<file path="src/rtl/eq_pkg.sv">
`default_nettype none
// ============================================================================
// eq_pkg : widths, slot bounds and sample type shared by the codec interface
// Rev 1.0
// ============================================================================
package eq_pkg;
  localparam int CNT_W      = 10;
  localparam int SAMPLE_W   = 16;
  localparam int FIRST_SLOT = 1;
  localparam int LAST_SLOT  = 16;
  localparam int SLOT_W     = 5;
  localparam int POS_W      = CNT_W - 4;

  typedef logic signed [SAMPLE_W-1:0] sample_t;

  function automatic logic slot_active(input logic [SLOT_W-1:0] slot);
    return (slot >= SLOT_W'(FIRST_SLOT)) && (slot <= SLOT_W'(LAST_SLOT));
  endfunction

  // Slot 1 carries bit 15 (MSB), slot 16 carries bit 0.
  function automatic logic [3:0] slot_bit(input logic [SLOT_W-1:0] slot);
    return 4'(SLOT_W'(LAST_SLOT) - slot);
  endfunction
endpackage
`default_nettype wire

</file>
<file path="src/rtl/codec_intf_if.sv">
`default_nettype none
// ============================================================================
// codec_intf_if : sample and serial codec bus of codec_intf
// Rev 1.0
// ============================================================================
interface codec_intf_if;
  import eq_pkg::*;

  sample_t lft_out;
  sample_t rht_out;
  sample_t lft_in;
  sample_t rht_in;
  logic    SDout;
  logic    MCLK;
  logic    SCLK;
  logic    LRCLK;
  logic    SDin;
  logic    RSTn;
  logic    valid;

  modport master (
    input  lft_out, rht_out, SDout,
    output MCLK, SCLK, LRCLK, SDin, RSTn, lft_in, rht_in, valid
  );

  modport slave (
    output lft_out, rht_out, SDout,
    input  MCLK, SCLK, LRCLK, SDin, RSTn, lft_in, rht_in, valid
  );
endinterface
`default_nettype wire

</file>
<file path="src/rtl/codec_clk_gen.sv">
`default_nettype none
// ============================================================================
// codec_clk_gen : free-running frame counter, codec clocks and bit strobes
// Rev 1.0
// ============================================================================
module codec_clk_gen
  import eq_pkg::*;
(
  input  logic             clk,
  input  logic             rst_n,
  output logic [POS_W-1:0] pos,
  output logic             MCLK,
  output logic             SCLK,
  output logic             LRCLK,
  output logic             sclk_rise,
  output logic             sclk_fall,
  output logic             frame_end
);

  logic [CNT_W-1:0] cnt_q;
  logic [CNT_W-1:0] cnt_d;

  always_comb begin
    cnt_d = cnt_q + CNT_W'(1);
  end

  always_ff @(posedge clk) begin
    if (!rst_n) begin
      cnt_q <= '0;
    end else begin
      cnt_q <= cnt_d;
    end
  end

  // pos = {channel, slot}; strobes flag the edge on which cnt leaves the value.
  assign pos       = cnt_q[CNT_W-1:4];
  assign MCLK      = cnt_q[1];
  assign SCLK      = cnt_q[3];
  assign LRCLK     = cnt_q[CNT_W-1];
  assign sclk_rise = (cnt_q[3:0] == 4'b0111);
  assign sclk_fall = (cnt_q[3:0] == 4'b1111);
  assign frame_end = &cnt_q;

endmodule
`default_nettype wire

</file>
<file path="src/rtl/codec_intf.sv">
`default_nettype none
// ============================================================================
// codec_intf : I2S-style serial link to a stereo codec, 16-bit samples
// Option macro CODEC_LOOPBACK_EN : transmit the just-received samples
// Rev 1.0
// ============================================================================
module codec_intf
  import eq_pkg::*;
(
  input  logic         clk,
  input  logic         rst_n,
  codec_intf_if.master bus
);

  logic [POS_W-1:0] pos;
  logic [POS_W-1:0] tx_pos;
  logic             sclk_rise;
  logic             sclk_fall;
  logic             frame_end;
  logic             mclk;
  logic             sclk;
  logic             lrclk;

  codec_clk_gen u_clk_gen (
    .clk       (clk),
    .rst_n     (rst_n),
    .pos       (pos),
    .MCLK      (mclk),
    .SCLK      (sclk),
    .LRCLK     (lrclk),
    .sclk_rise (sclk_rise),
    .sclk_fall (sclk_fall),
    .frame_end (frame_end)
  );

  sample_t lft_sr_q,  lft_sr_d;
  sample_t rht_sr_q,  rht_sr_d;
  sample_t lft_in_q,  lft_in_d;
  sample_t rht_in_q,  rht_in_d;
  sample_t lft_buf_q, lft_buf_d;
  sample_t rht_buf_q, rht_buf_d;
  logic    sdin_q,    sdin_d;
  logic    valid_q,   valid_d;
  logic    rstn_q,    rstn_d;

  // SDin changes on the SCLK fall that opens the next slot.
  assign tx_pos = pos + POS_W'(1);

  always_comb begin
    lft_sr_d  = lft_sr_q;
    rht_sr_d  = rht_sr_q;
    lft_in_d  = lft_in_q;
    rht_in_d  = rht_in_q;
    lft_buf_d = lft_buf_q;
    rht_buf_d = rht_buf_q;
    sdin_d    = sdin_q;
    valid_d   = frame_end;
    rstn_d    = 1'b1;

    if (sclk_rise && slot_active(pos[SLOT_W-1:0])) begin
      if (pos[POS_W-1]) begin
        rht_sr_d = {rht_sr_q[SAMPLE_W-2:0], bus.SDout};
      end else begin
        lft_sr_d = {lft_sr_q[SAMPLE_W-2:0], bus.SDout};
      end
    end

    if (sclk_fall) begin
      sdin_d = 1'b0;
      if (slot_active(tx_pos[SLOT_W-1:0])) begin
        sdin_d = tx_pos[POS_W-1] ? rht_buf_q[slot_bit(tx_pos[SLOT_W-1:0])]
                                 : lft_buf_q[slot_bit(tx_pos[SLOT_W-1:0])];
      end
    end

    if (frame_end) begin
      lft_in_d = lft_sr_q;
      rht_in_d = rht_sr_q;
`ifdef CODEC_LOOPBACK_EN
      lft_buf_d = lft_sr_q;
      rht_buf_d = rht_sr_q;
`else
      lft_buf_d = bus.lft_out;
      rht_buf_d = bus.rht_out;
`endif
    end
  end

  always_ff @(posedge clk) begin
    if (!rst_n) begin
      lft_sr_q  <= '0;
      rht_sr_q  <= '0;
      lft_in_q  <= '0;
      rht_in_q  <= '0;
      lft_buf_q <= '0;
      rht_buf_q <= '0;
      sdin_q    <= 1'b0;
      valid_q   <= 1'b0;
      rstn_q    <= 1'b0;
    end else begin
      lft_sr_q  <= lft_sr_d;
      rht_sr_q  <= rht_sr_d;
      lft_in_q  <= lft_in_d;
      rht_in_q  <= rht_in_d;
      lft_buf_q <= lft_buf_d;
      rht_buf_q <= rht_buf_d;
      sdin_q    <= sdin_d;
      valid_q   <= valid_d;
      rstn_q    <= rstn_d;
    end
  end

  assign bus.MCLK   = mclk;
  assign bus.SCLK   = sclk;
  assign bus.LRCLK  = lrclk;
  assign bus.SDin   = sdin_q;
  assign bus.RSTn   = rstn_q;
  assign bus.lft_in = lft_in_q;
  assign bus.rht_in = rht_in_q;
  assign bus.valid  = valid_q;

endmodule
`default_nettype wire

</file>
<file path="src/flat_wrapper.sv">
// flat-port wrapper written by rule: the top's interface ports become plain ports
module codec_intf_flat import eq_pkg::*;
  (clk, rst_n, bus_lft_out, bus_rht_out, bus_SDout, bus_MCLK, bus_SCLK, bus_LRCLK, bus_SDin, bus_RSTn, bus_lft_in, bus_rht_in, bus_valid);
  codec_intf_if bus_i ();
  input  logic clk;
  input  logic rst_n;
  input wire logic [$bits(bus_i.lft_out)-1:0] bus_lft_out;
  input wire logic [$bits(bus_i.rht_out)-1:0] bus_rht_out;
  input wire logic [$bits(bus_i.SDout)-1:0] bus_SDout;
  output wire logic [$bits(bus_i.MCLK)-1:0] bus_MCLK;
  output wire logic [$bits(bus_i.SCLK)-1:0] bus_SCLK;
  output wire logic [$bits(bus_i.LRCLK)-1:0] bus_LRCLK;
  output wire logic [$bits(bus_i.SDin)-1:0] bus_SDin;
  output wire logic [$bits(bus_i.RSTn)-1:0] bus_RSTn;
  output wire logic [$bits(bus_i.lft_in)-1:0] bus_lft_in;
  output wire logic [$bits(bus_i.rht_in)-1:0] bus_rht_in;
  output wire logic [$bits(bus_i.valid)-1:0] bus_valid;
  assign bus_i.lft_out = bus_lft_out;
  assign bus_i.rht_out = bus_rht_out;
  assign bus_i.SDout = bus_SDout;
  assign bus_MCLK = bus_i.MCLK;
  assign bus_SCLK = bus_i.SCLK;
  assign bus_LRCLK = bus_i.LRCLK;
  assign bus_SDin = bus_i.SDin;
  assign bus_RSTn = bus_i.RSTn;
  assign bus_lft_in = bus_i.lft_in;
  assign bus_rht_in = bus_i.rht_in;
  assign bus_valid = bus_i.valid;
  codec_intf u_core (.clk(clk), .rst_n(rst_n), .bus(bus_i));
endmodule
</file>
<file path="config.mk">
export PLATFORM = ihp-sg13g2
export DESIGN_NAME = codec_intf_flat
export DESIGN_NICKNAME = d
export VERILOG_FILES = /design/src/rtl/eq_pkg.sv /design/src/rtl/codec_intf_if.sv /design/src/rtl/codec_clk_gen.sv /design/src/rtl/codec_intf.sv /design/src/flat_wrapper.sv
export SDC_FILE = /design/constraint.sdc
export NUM_CORES = 1
export LEC_CHECK = 0
export ABC_CLOCK_PERIOD_IN_PS = 2900
export BUFFER_PORTS_ARGS = -buffer_cell sg13g2_buf_2
export CAP_MARGIN = 20
export CORE_ASPECT_RATIO = 0.7
export CORE_MARGIN = 20
export CORE_UTILIZATION = 61
export DETAILED_ROUTE_END_ITERATION = 10
export PLACE_DENSITY = 0.87
export RECOVER_POWER = 25
export SLEW_MARGIN = 20
export SYNTH_ARGS = -nofsm -noshare
export SYNTH_HDL_FRONTEND = slang
export SYNTH_SLANG_ARGS = --single-unit
</file>
<file path="constraint.sdc">
create_clock -name clk -period 2.9 [get_ports clk]
set_clock_uncertainty 0.1 [all_clocks]
set_input_delay 0.58 -clock clk [delete_from_list [all_inputs] [get_ports clk]]
set_output_delay 0.58 -clock clk [all_outputs]
set_load 0.03 [all_outputs]
</file>
<file path="ihp-sg13g2_excerpts/config.mk">
# From ihp-sg13g2/config.mk (excerpt)
# A value set with ?= is a default, which the design's own settings replace.
export DONT_USE_CELLS += \
sg13g2_lgcp_1 \
sg13g2_sighold \
sg13g2_slgcp_1 \
sg13g2_dfrbp_2
export MIN_ROUTING_LAYER    ?= Metal2
export MAX_ROUTING_LAYER    ?= Metal5
</file>
<file path="ihp-sg13g2_excerpts/tech.lef">
# From ihp-sg13g2/lef/sg13g2_tech.lef (excerpt)
LAYER Metal2
  TYPE ROUTING ;
  DIRECTION VERTICAL ;
  PITCH 0.48 ;
  WIDTH 0.20 ;
END Metal2
LAYER Metal3
  TYPE ROUTING ;
  DIRECTION HORIZONTAL ;
  PITCH 0.42 ;
  WIDTH 0.20 ;
END Metal3
LAYER Metal4
  TYPE ROUTING ;
  DIRECTION VERTICAL ;
  PITCH 0.48 ;
  WIDTH 0.20 ;
END Metal4
LAYER Metal5
  TYPE ROUTING ;
  DIRECTION HORIZONTAL ;
  PITCH 0.42 ;
  WIDTH 0.20 ;
END Metal5
# From ihp-sg13g2/lef/sg13g2_stdcell.lef (excerpt)
SITE CoreSite
  CLASS CORE ;
  SIZE 0.48 BY 3.78 ;
END CoreSite
</file>
<file path="ihp-sg13g2_excerpts/setRC.tcl">
# From ihp-sg13g2/setRC.tcl (excerpt)
# kohm/um and pF/um, for estimates until the routed wires are extracted.
set_layer_rc -layer Metal2 -resistance 2.53519E-03 -capacitance 1.69121E-04
set_layer_rc -layer Metal3 -resistance 1.54329E-03 -capacitance 1.82832E-04
set_layer_rc -layer Metal4 -resistance 6.31424E-04 -capacitance 1.66454E-04
set_layer_rc -layer Metal5 -resistance 6.84051E-04 -capacitance 8.57431E-05
set_wire_rc -signal -resistance 2.07259E-03 -capacitance 1.73072E-04
set_wire_rc -clock -resistance 2.48603E-03 -capacitance 1.44812E-04
</file>
<file path="ihp-sg13g2_excerpts/cells.lib">
/* An excerpt, not the whole library; the values are those that the flow read. It holds, for a
   selection of cell families, the type with the most total area after synthesis (run 1). It also
   covers part of the worst setup path after layout (run 1). Some of that path's arcs have their
   delay table, with only the index points near the path's slews and loads. Of an arc's conditions,
   only those that set its delay on the path are kept. Everything else is left out. */
/* ihp-sg13g2/lib/sg13g2_stdcell_typ_1p20V_25C.lib */
library (sg13g2_stdcell_typ_1p20V_25C) {
  delay_model : table_lookup;
  capacitive_load_unit (1,pf);
  leakage_power_unit : "1pW";
  time_unit : "1ns";
  voltage_unit : "1V";
  input_threshold_pct_fall : 50;
  input_threshold_pct_rise : 50;
  nom_temperature : 25;
  nom_voltage : 1.2;
  output_threshold_pct_fall : 50;
  output_threshold_pct_rise : 50;
  slew_lower_threshold_pct_fall : 20;
  slew_lower_threshold_pct_rise : 20;
  slew_upper_threshold_pct_fall : 80;
  slew_upper_threshold_pct_rise : 80;
  operating_conditions (sg13g2_stdcell_typ_1p20V_25C) {
    process : 1;
    temperature : 25;
    voltage : 1.2;
  }
  lu_table_template (TIMING_DELAY_7x7ds1) {
    variable_1 : input_net_transition;
    variable_2 : total_output_net_capacitance;
  }
  cell (sg13g2_a22oi_1) {
    area : 10.8486;
    cell_leakage_power : 138.865;
    pin (Y) {
      direction : "output";
      function : "!((A1*A2)+(B1*B2))";
      timing () {
        related_pin : "A2";
        timing_sense : negative_unate;
        timing_type : combinational;
        when : "(A1 * B1)";
        cell_rise (TIMING_DELAY_7x7ds1) {
          index_1 ("0.0966, 0.174, 0.3294");
          index_2 ("0.001, 0.0234");
          values ( \
            "0.0914372, 0.225951", \
            "0.110246, 0.254308", \
            "0.135567, 0.304329" \
          );
        }
      }
    }
    pin (A1) {
      direction : "input";
      capacitance : 0.00310361;
    }
    pin (A2) {
      direction : "input";
      capacitance : 0.00309569;
    }
    pin (B1) {
      direction : "input";
      capacitance : 0.00303787;
    }
    pin (B2) {
      direction : "input";
      capacitance : 0.00301539;
    }
  }
  cell (sg13g2_buf_1) {
    area : 7.2576;
    pin (X) {
      direction : "output";
      function : "A";
      timing () {
        related_pin : "A";
        timing_sense : positive_unate;
        timing_type : combinational;
        cell_fall (TIMING_DELAY_7x7ds1) {
          index_1 ("0.0186, 0.0966, 0.174, 0.3294, 0.6408");
          index_2 ("0.0234, 0.039");
          values ( \
            "0.107891, 0.142774", \
            "0.142136, 0.177085", \
            "0.163464, 0.198522", \
            "0.194589, 0.229552", \
            "0.237272, 0.27227" \
          );
        }
      }
    }
    pin (A) {
      direction : "input";
      capacitance : 0.00226339;
    }
  }
  cell (sg13g2_dfrbpq_1) {
    area : 48.9888;
    cell_leakage_power : 510.516;
    pin (Q) {
      direction : "output";
      function : "IQ";
    }
    pin (CLK) {
      direction : "input";
      capacitance : 0.00276968;
    }
    pin (D) {
      direction : "input";
      capacitance : 0.00141962;
    }
    pin (RESET_B) {
      direction : "input";
      capacitance : 0.00508666;
    }
    ff (IQ,IQN) {
      clear : "RESET_B'";
      clocked_on : "CLK";
      next_state : "D";
    }
  }
  cell (sg13g2_inv_1) {
    area : 5.4432;
    cell_leakage_power : 63.0032;
    pin (Y) {
      direction : "output";
      function : "!(A)";
    }
    pin (A) {
      direction : "input";
      capacitance : 0.00286745;
    }
  }
  cell (sg13g2_mux2_1) {
    area : 18.144;
    cell_leakage_power : 246.339;
    pin (X) {
      direction : "output";
      function : "(!S*A0)+(S*A1)";
    }
    pin (A0) {
      direction : "input";
      capacitance : 0.00278055;
    }
    pin (A1) {
      direction : "input";
      capacitance : 0.00288461;
    }
    pin (S) {
      direction : "input";
      capacitance : 0.00505031;
    }
  }
  cell (sg13g2_nand4_1) {
    area : 10.8864;
    pin (Y) {
      direction : "output";
      function : "!(A*B*C*D)";
      timing () {
        related_pin : "C";
        timing_sense : negative_unate;
        timing_type : combinational;
        cell_fall (TIMING_DELAY_7x7ds1) {
          index_1 ("0.0186, 0.0966, 0.174");
          index_2 ("0.0234, 0.039");
          values ( \
            "0.257114, 0.379621", \
            "0.287102, 0.410026", \
            "0.31317, 0.436788" \
          );
        }
      }
    }
    pin (A) {
      direction : "input";
      capacitance : 0.00287103;
    }
    pin (B) {
      direction : "input";
      capacitance : 0.00301034;
    }
    pin (C) {
      direction : "input";
      capacitance : 0.00302907;
    }
    pin (D) {
      direction : "input";
      capacitance : 0.00299934;
    }
  }
  cell (sg13g2_nor3_1) {
    area : 9.072;
    pin (Y) {
      direction : "output";
      function : "!(A+B+C)";
      timing () {
        related_pin : "A";
        timing_sense : negative_unate;
        timing_type : combinational;
        cell_rise (TIMING_DELAY_7x7ds1) {
          index_1 ("0.3294, 0.6408");
          index_2 ("0.001, 0.0234");
          values ( \
            "0.138629, 0.36402", \
            "0.162883, 0.429912" \
          );
        }
      }
    }
    pin (A) {
      direction : "input";
      capacitance : 0.00301098;
    }
    pin (B) {
      direction : "input";
      capacitance : 0.00302226;
    }
    pin (C) {
      direction : "input";
      capacitance : 0.00289876;
    }
  }
}
</file>
Yosys cells after proc, flatten, opt, wreduce, memory -nomap -nowiden
Cells that the tools add are included. Widths: inputs -> output; s select.

Memory bits (writable): 0. Bits in registers: 109. Word-level logic and storage cells: 34. Latch bits: 0. Memories kept: 0. Input bits: 35. ROM bits: 0. Output and inout port bits: 38.

Mux-type cells: 7. Shift-type cells: 0. Order comparisons: 5. Add/sub/neg operators: 3. Multiply operators: 0. Eq/ne operators: 2. Bitwise logic cells: 1. Reduce and logical (&&, ||, !) cells: 6. Div/mod/pow operators: 0.

Operators with widths (number): $add 10x1->10 const B (1); $ge 5x1->1 const B (2); $le 5x5->1 const B (2); $reduce_and 10->1 (1); $bmux 1 s4 (2); $add 6x1->6 const B (1); $lt 4x5->1 const B (1); $mux 1 (5); $eq 4x3->1 const B (1); $eq 4x4->1 const B (1); $reduce_and 2->1 (2); $sub 1x4->4 const A (1); $logic_and 1x1->1 (3); $not 1->1 (1).

Longest topological paths before layout
Gate-level depths: netlist (run 1).

Depth after elaboration: 6. Mapped depth: 8. Depth with buffers taken out: 5.

By module
Synthesis (run 1) repeated with hierarchy kept, for this count alone.

Cells, all modules: 490. Area total of the unflattened synthesis: 9233.5 µm².

By module, submodules not included: codec_intf (area each 8290.0 µm², times used 1, cells each 433, seq. area each 4849.9 µm²); codec_clk_gen (area each 943.5 µm², times used 1, cells each 57, seq. area each 489.9 µm²).

Worst setup path after synthesis (run 1)
Ideal clock, no wire load.

Path kind: register -> register. Start point: reg u_core.u_clk_gen.cnt_q[1]. End point: reg u_core.lft_in_q[10], in the netlist u_core.bus.lft_in[10]. Period minus slack after synthesis: 1.429 ns. Path buffers: 2. Setup time: 0.117 ns. Path slack: 1.471 ns. Arrival time: 1.212 ns. Stages on the path, launching flop included: 8. Data required time: 2.683 ns. Path through: dfrbpq_1 nand4_1 nor3_2 and3_2 buf_16 buf_16 a22oi_1 inv_1.

Cells in the longest elaborated chain, start to end: 1.

Ends and longest elaborated chain: from (decl) (line codec_clk_gen.sv:20) `logic [CNT_W-1:0] cnt_q;`; from (signal assigned) (line codec_clk_gen.sv:31) `cnt_q <= cnt_d;`; $reduce_and 10->1 (line codec_clk_gen.sv:42) `assign frame_end = &cnt_q;`; to (signal assigned) (line codec_intf.sv:103) `lft_in_q <= lft_in_d;`; to (decl) (line codec_intf.sv:38) `sample_t lft_in_q, lft_in_d;`.

No other way between the ends. A chain may end at the register's enable or synchronous reset.

Worst setup path after layout (run 1)
Start point: reg u_core.u_clk_gen.cnt_q[1]. End point: reg u_core.rht_in_q[8], in the netlist u_core.bus.rht_in[8].

Cells in the longest elaborated chain, start to end: 1.

Ends and longest elaborated chain: $reduce_and 10->1 (line codec_clk_gen.sv:42); to (signal assigned) (line codec_intf.sv:104) `rht_in_q <= rht_in_d;`; to (decl) (line codec_intf.sv:39) `sample_t rht_in_q, rht_in_d;`.

No other way between the ends.

The excerpt's cells in the synthesized netlist (run 1)
Instances and area: dfrbpq_1 (number 109, area of all instances 5339.8 µm²); mux2_1 (number 40, area of all instances 725.8 µm²); a22oi_1 (number 64, area of all instances 694.3 µm²); inv_1 (number 66, area of all instances 359.3 µm²); buf_1 (number 5, area of all instances 36.3 µm²); nand4_1 (number 1, area of all instances 10.9 µm²); nor3_1 (number 1, area of all instances 9.1 µm²); other types (20) (number 105, area of all instances 1489.6 µm²); all cells (number 391, area of all instances 8665.0 µm²).

Slew, load and delay along the final worst setup path (run 1)
With extracted wires. A load is pins plus wire; the timer also models wire resistance, so a delay can differ from the table's value at that load.

Path kind: register -> register. Launch clock arrival: 0.2888 ns.

Arcs: dfrbpq_1 (pins CLK -> Q, edges rise -> rise, input wire delay 0.0000 ns, input transition 0.0284 ns, load capacitance 0.0240 pF, arc delay 0.2279 ns, arrival at the output 0.5167 ns); nand4_1 (pins C -> Y, edges rise -> fall, input wire delay 0.0003 ns, input transition 0.1034 ns, load capacitance 0.0307 pF, arc delay 0.3467 ns, arrival at the output 0.8638 ns); nor3_1 (pins A -> Y, edges fall -> rise, input wire delay 0.0007 ns, input transition 0.3567 ns, load capacitance 0.0148 pF, arc delay 0.2820 ns, arrival at the output 1.1464 ns); a21oi_1 (pins A2 -> Y, edges rise -> fall, input wire delay 0.0001 ns, input transition 0.2365 ns, load capacitance 0.0364 pF, arc delay 0.2878 ns, arrival at the output 1.4343 ns); buf_1 (pins A -> X, edges fall -> fall, input wire delay 0.0002 ns, input transition 0.2380 ns, load capacitance 0.0344 pF, arc delay 0.2007 ns, arrival at the output 1.6352 ns); buf_1 (pins A -> X, edges fall -> fall, input wire delay 0.0004 ns, input transition 0.1135 ns, load capacitance 0.0363 pF, arc delay 0.1754 ns, arrival at the output 1.8111 ns); a22oi_1 (pins A2 -> Y, edges fall -> rise, input wire delay 0.0006 ns, input transition 0.1181 ns, load capacitance 0.0050 pF, arc delay 0.1208 ns, arrival at the output 1.9325 ns); inv_1 (pins A -> Y, edges rise -> fall, input wire delay 0.0000 ns, input transition 0.0937 ns, load capacitance 0.0058 pF, arc delay 0.0554 ns, arrival at the output 1.9880 ns).

Arrival time: 1.9880 ns. Data required time: 2.9812 ns. Path slack: 0.9932 ns.

==> results.toml, run 1 <==
[floorplanning]
taps = 0
die-width_um = 182
initial_core_util_pct = 64.6
core-area_um2 = 13400
die_area_um2 = 25500
rows = 25
io_pins = 73
die_y_um = 140

[critical_path]
end_kind = "flop"
reg2reg_to = "u_core.bus.rht_in[8]"
r2r_start = "u_core.u_clk_gen.cnt_q[1]"
rr_worst_depth = 7
critical_path.cell_chain = "nand4_1, nor3_1, a21oi_1, buf_1, buf_1, a22oi_1, inv_1"
cp_num_buf_inv = 3
crit_slowest_cell = "nand4_1"
critPathRequiredTime_ns = 2.98
cp_max_fo = 8
worst_setup_path_start_kind = "flop"
crit_type = "reg2reg"
path_delay_family = "simple AND/OR/NAND/NOR gates"
arrival_ns = 1.99
path_common_cell = "buf_1"
regToRegSetupSlack_ns = 0.99
critical-path-max-stage-delay_ns = 0.35

[cells_and_area]
nNetsFinal = 630
diodes = 0
layout_common_cells = "dfrbpq_1, tiehi, inv_1"
multi_input_area_um2 = 2440
final.fill_count = 511
register_area_um2 = 5340
instances_no_fill = 596
final_layout_size_suffix_gt1_share_pct = 10.6
stdcell_area_um2 = 10500
synthToLayoutAreaGrowth_pct = 21.4

[worst_hold_path]
whs_path_depth = 2
worst_hold_path_type = "reg2reg"
worstHoldEndpoint = "u_core.bus.SDin"
hp-start = "u_core.bus.SDin"

[global_route]
grt_max_degree = 17
grt-ovfl-total = 0
first_global_vias = 3327
antenna_found_initial = 0
grt_usage_pct = 7.65
grt_pass1_wl_um = 22200

[sta]
final-max-slew-violation-count = 0
post-route-period-util_pct = 65.8
worst_pin_slew_ns = 0.357
hold_viol = 0
setup_viol = 0
fanout_violations = 1
slew-limit-headroom_pct = 85.8
fin_setup_tns_ns = 0
clock.fmax_mhz = 524
rsz0062_at_grt = "no"
min_period_ns = 1.91
layout_setup_ws_ns = 0.993

[placement]
dp_slack_ns = 0.999
hpwlAfterDp_um = 11000
dp.cells = 576
gp_congestion = 0.518
port_buffers = 72
placed_cell_area_um2 = 9820

[clocking]
postCtsSetupRepairBufs = 0
clock_latency_ns = 0.30
cts_root_buffer = "buf_8"
cts.hold.buffers_added = 0
clockBufferDepth = 2
clkSlewWorstSetupHoldPaths_ns = 0.03
ctsHtreeMaxLevel = 4
cts_tree = "done"
cts_resized = 0
numCtsBuffers = 17
clkSinkCount = 109

[routing]
routed_wl_um = 14200
dr.pass1.iters = 4
final_antenna_net_count = 0
drtIter0Drc = 141
drt-vias-per-instance = 5.24
drc = 0
vias = 3123
wl_per_cell_um = 23.8

[pwr]
pwr-share-clk_pct = 37.0
power_leakage_nw = 256
internal_power_mw = 2.88
seqPwrFrac_pct = 61.3
switching_share_pct = 13.4
powerDensity_nw_per_um2 = 316
combPwrFrac_pct = 1.7
switchingPower_mw = 0.445
ir_drop_v = 0.00513

[yosys]
syn-cell-area_um2 = 8670
synthCells = 391
yosys.cell_types.count = 27
ys_ff_latch = 109
synth_warnings = 1
synth.avg_cell_area_um2 = 22.2
yosysSeqAreaShare_pct = 61.6

[run_status]
status = "finished, violations left"
violations = "max-fanout violations"

[run]
drv_cap = 0
## worst max-delay path by stage
stage                               from               endpoint  slack [ns]  cells after the start
4_1_cts        u_core.u_clk_gen.cnt_q[1]   u_core.bus.rht_in[7]        1.07                      7
2_1_floorplan  u_core.u_clk_gen.cnt_q[1]  u_core.bus.lft_in[10]        1.47                      7
3_3_place_gp                       rst_n    u_core.rht_buf_q[4]        1.12                      7
5_1_grt        u_core.u_clk_gen.cnt_q[1]   u_core.bus.rht_in[7]        0.83                      7
3_5_place_dp                       rst_n   u_core.bus.rht_in[7]         1.0                      7
6_report       u_core.u_clk_gen.cnt_q[1]   u_core.bus.rht_in[8]        0.99                      7
## worst min-delay path: cells and delay by family (launching register included)
kind	cells	cell delay, ns
and+or+nand+nor	1	0.05
AOI/OAI and AO/OA	1	0.04
DFF	1	0.19
## power by group through the flow
stage	sequential (mW)	combinational, mW	clock, mW
6_report	2.04	0.0574	1.23
5_1_grt	2.04	0.0653	1.30
4_1_cts	2.04	0.0543	1.25
3_5_place_dp	2.06	0.0536	0
3_3_place_gp	2.06	0.0527	0
2_1_floorplan	2.06	0.0310	0
## stage by stage
stage          hold slack [ns]  utilization [%]  total power [mW]
2_1_floorplan            0.179                -              2.09
3_3_place_gp             0.192             73.2              2.11
3_5_place_dp             0.197             73.2              2.11
4_1_cts                  0.208             78.9              3.35
5_1_grt                  0.210             78.4              3.40
6_report                 0.204             78.4              3.33
## cells in the mapped netlist (all sizes together)
library cell	number	area (µm²)
a21oi	1	9.07
buf	26	504
xor2	4	58.1
nor2	15	109
o21ai	2	18.1
a21o	1	12.7
nand3b	1	12.7
tiehi	1	7.26
inv	66	359
and2	32	290
mux4	7	267
nor4	1	21.8
nand3	5	45.4
xnor2	7	102
dfrbpq	109	5340
and3	1	12.7
mux2	40	726
nor3	2	25.4
nor2b	1	9.07
nand2	3	21.8
a22oi	64	694
nand4	1	10.9
or2	1	9.07
## final cells by class
type	instances	share of cell area [%]
inverters	66	3.41
flip-flops and latches	109	50.7
multi-input cells	189	23.2
clock inverters	3	0.155
clock buffers	17	7.12
tie cells	109	7.52
repair buffers	103	7.88
## metal layers
layer	GRT usage, %	routed length, µm	vias up
Metal4	0.0356	212	0
Metal3	11.9	6040	45
Metal5	0	0	-
Metal1	-	-	1714
Metal2	19.6	7940	1364
## cells by family (layout without fill, tap and decap cells)
group	Yosys count	count (layout)	synth area share, %
DFF	109	109	61.6
buffers and inverters	92	189	9.97
AOI/OAI and AO/OA	68	68	8.47
and+or+nand+nor	63	63	6.55
muxes	47	47	11.5
xor gates and xnor gates	11	11	1.84
other	1	109	0.0838
## flip-flops by register name, summed over array words and instances, names as in the netlist, 10 cells and up
register and count:
u_core.bus.lft_in 16, u_core.bus.rht_in 16, u_core.lft_buf_q 16, u_core.lft_sr_q 16, u_core.rht_buf_q 16, u_core.rht_sr_q 16
u_core.u_clk_gen.cnt_q 10
No activity file was read; power rests on OpenSTA's default activity.
==> inputs of run 2 (changes only) <==
- ABC_CLOCK_PERIOD_IN_PS: 2900 -> 1800
- CORE_UTILIZATION: 61 -> 56
- PLACE_DENSITY: 0.87 -> 0.81
- clock period: 2.9 -> 1.8 ns (I/O delays scaled with it)
==> results.toml, run 2 (same netlist as run 1, synthesis figures left out) <==
[floorplanning]
io_pins = 73
die_area_um2 = 27200
die-width_um = 189
core-area_um2 = 14600
die_y_um = 144
initial_core_util_pct = 59.5
rows = 26
taps = 0

[global_route]
grt_usage_pct = 7.30
grt-ovfl-total = 0
antenna_found_initial = 0
grt_pass1_wl_um = 22800
grt_max_degree = 17
first_global_vias = 3429

[cells_and_area]
final.fill_count = 630
synthToLayoutAreaGrowth_pct = 22.3
nNetsFinal = 636
diodes = 0
instances_no_fill = 602
layout_common_cells = "dfrbpq_1, tiehi, inv_1"
final_layout_size_suffix_gt1_share_pct = 11.0
stdcell_area_um2 = 10600

[run_status]
violations = "max-fanout violations"
status = "finished, violations left"

[pwr]
powerDensity_nw_per_um2 = 507
switching_share_pct = 13.5
combPwrFrac_pct = 1.7
pwr-share-clk_pct = 37.1
switchingPower_mw = 0.726
seqPwrFrac_pct = 61.2
ir_drop_v = 0.00768
internal_power_mw = 4.65
power_mw = 5.37
power_leakage_nw = 314

[placement]
port_buffers = 72
placed_cell_area_um2 = 9890
dp.cells = 582
gp_congestion = 0.507
hpwlAfterDp_um = 11200

[sta]
hold_viol = 0
fin_setup_tns_ns = 0
final-max-slew-violation-count = 0
min_period_ns = 1.62
slew-limit-headroom_pct = 88.6
setup_viol = 0
fanout_violations = 1
rsz0062_at_grt = "no"
clock.fmax_mhz = 617
worst_pin_slew_ns = 0.287
post-route-period-util_pct = 90.1

[critical_path]
worst_setup_path_start_kind = "flop"
arrival_ns = 1.70
path_delay_family = "simple AND/OR/NAND/NOR gates"
end_kind = "flop"
crit_slowest_cell = "and3_2"
cp_num_buf_inv = 3
critical_path.cell_chain = "nand4_1, nor3_2, and3_2, buf_4, buf_1, a22oi_1, inv_1"
critical-path-max-stage-delay_ns = 0.25
critPathRequiredTime_ns = 1.87
cp_max_fo = 8
crit_type = "reg2reg"

[clocking]
clkSlewWorstSetupHoldPaths_ns = 0.03
clockBufferDepth = 2
cts_root_buffer = "buf_8"
clkSinkCount = 109
postCtsSetupRepairBufs = 0
numCtsBuffers = 17
cts_resized = 0
ctsHtreeMaxLevel = 4
clock_latency_ns = 0.30
cts.hold.buffers_added = 0
cts_tree = "done"

[routing]
wl_per_cell_um = 24.0
drtIter0Drc = 213
dr.pass1.iters = 4
drc = 0
vias = 3132
drt-vias-per-instance = 5.20
final_antenna_net_count = 0
routed_wl_um = 14500

[worst_hold_path]
worst_hold_path_type = "in2reg"

[run]
drv_cap = 0
[run 2: area by class of cell]
class	count	area (µm²)	share of cell area (%)
clock inverters	3	16.3	0.154
multi-input cells	189	2460	23.2
tie cells	109	791	7.46
repair buffers	109	891	8.40
inverters	66	359	3.39
clock buffers	17	749	7.07
flip-flops and latches	109	5340	50.4
[run 2: final timing paths]
check	start	endpoint	slack, ns	depth (start not counted)
setup / recovery	u_core.u_clk_gen.cnt_q[1]	u_core.bus.rht_in[5]	0.18	7
hold / removal	bus_lft_out[0]	u_core.lft_buf_q[0]	0.14	3
setup reg to reg	u_core.u_clk_gen.cnt_q[1]	u_core.bus.rht_in[5]	0.18	7
hold reg to reg	u_core.lft_sr_q[15]	u_core.bus.lft_in[15]	0.21	2
[run 2: routing by layer]
metal / up-vias / track usage [%] / routed length, µm
Metal5: - / 0 / 0
Metal2: 1372 / 17.9 / 7900
Metal4: 0 / 0.0486 / 151
Metal1: 1734 / - / -
Metal3: 26 / 11.9 / 6410
[run 2: tightest hold or removal path, delay by kind of cell]
kind	cells	cell delay (ns)
AO/OA/AOI/OAI	1	0.05
buffers and inverters	2	0.09
[run 2: through the flow]
step	utilization (%)	hold slack [ns]	setup WS (ns)
final	72.7	0.139	0.178
after global routing	72.7	0.120	0.0416
after floorplan	-	0.179	0.371
after CTS	73.1	0.120	0.170
after global placement	67.9	0.195	0.293
after detailed placement	67.9	0.195	0.236
[run 2: power by group through the flow]
stage | registers (mW) | logic [mW] | clock network [mW]
2_1_floorplan | 3.32 | 0.0500 | 0
3_3_place_gp | 3.32 | 0.0864 | 0
3_5_place_dp | 3.32 | 0.0883 | 0
4_1_cts | 3.29 | 0.0893 | 2.02
5_1_grt | 3.29 | 0.106 | 2.10
6_report | 3.29 | 0.0936 | 1.99
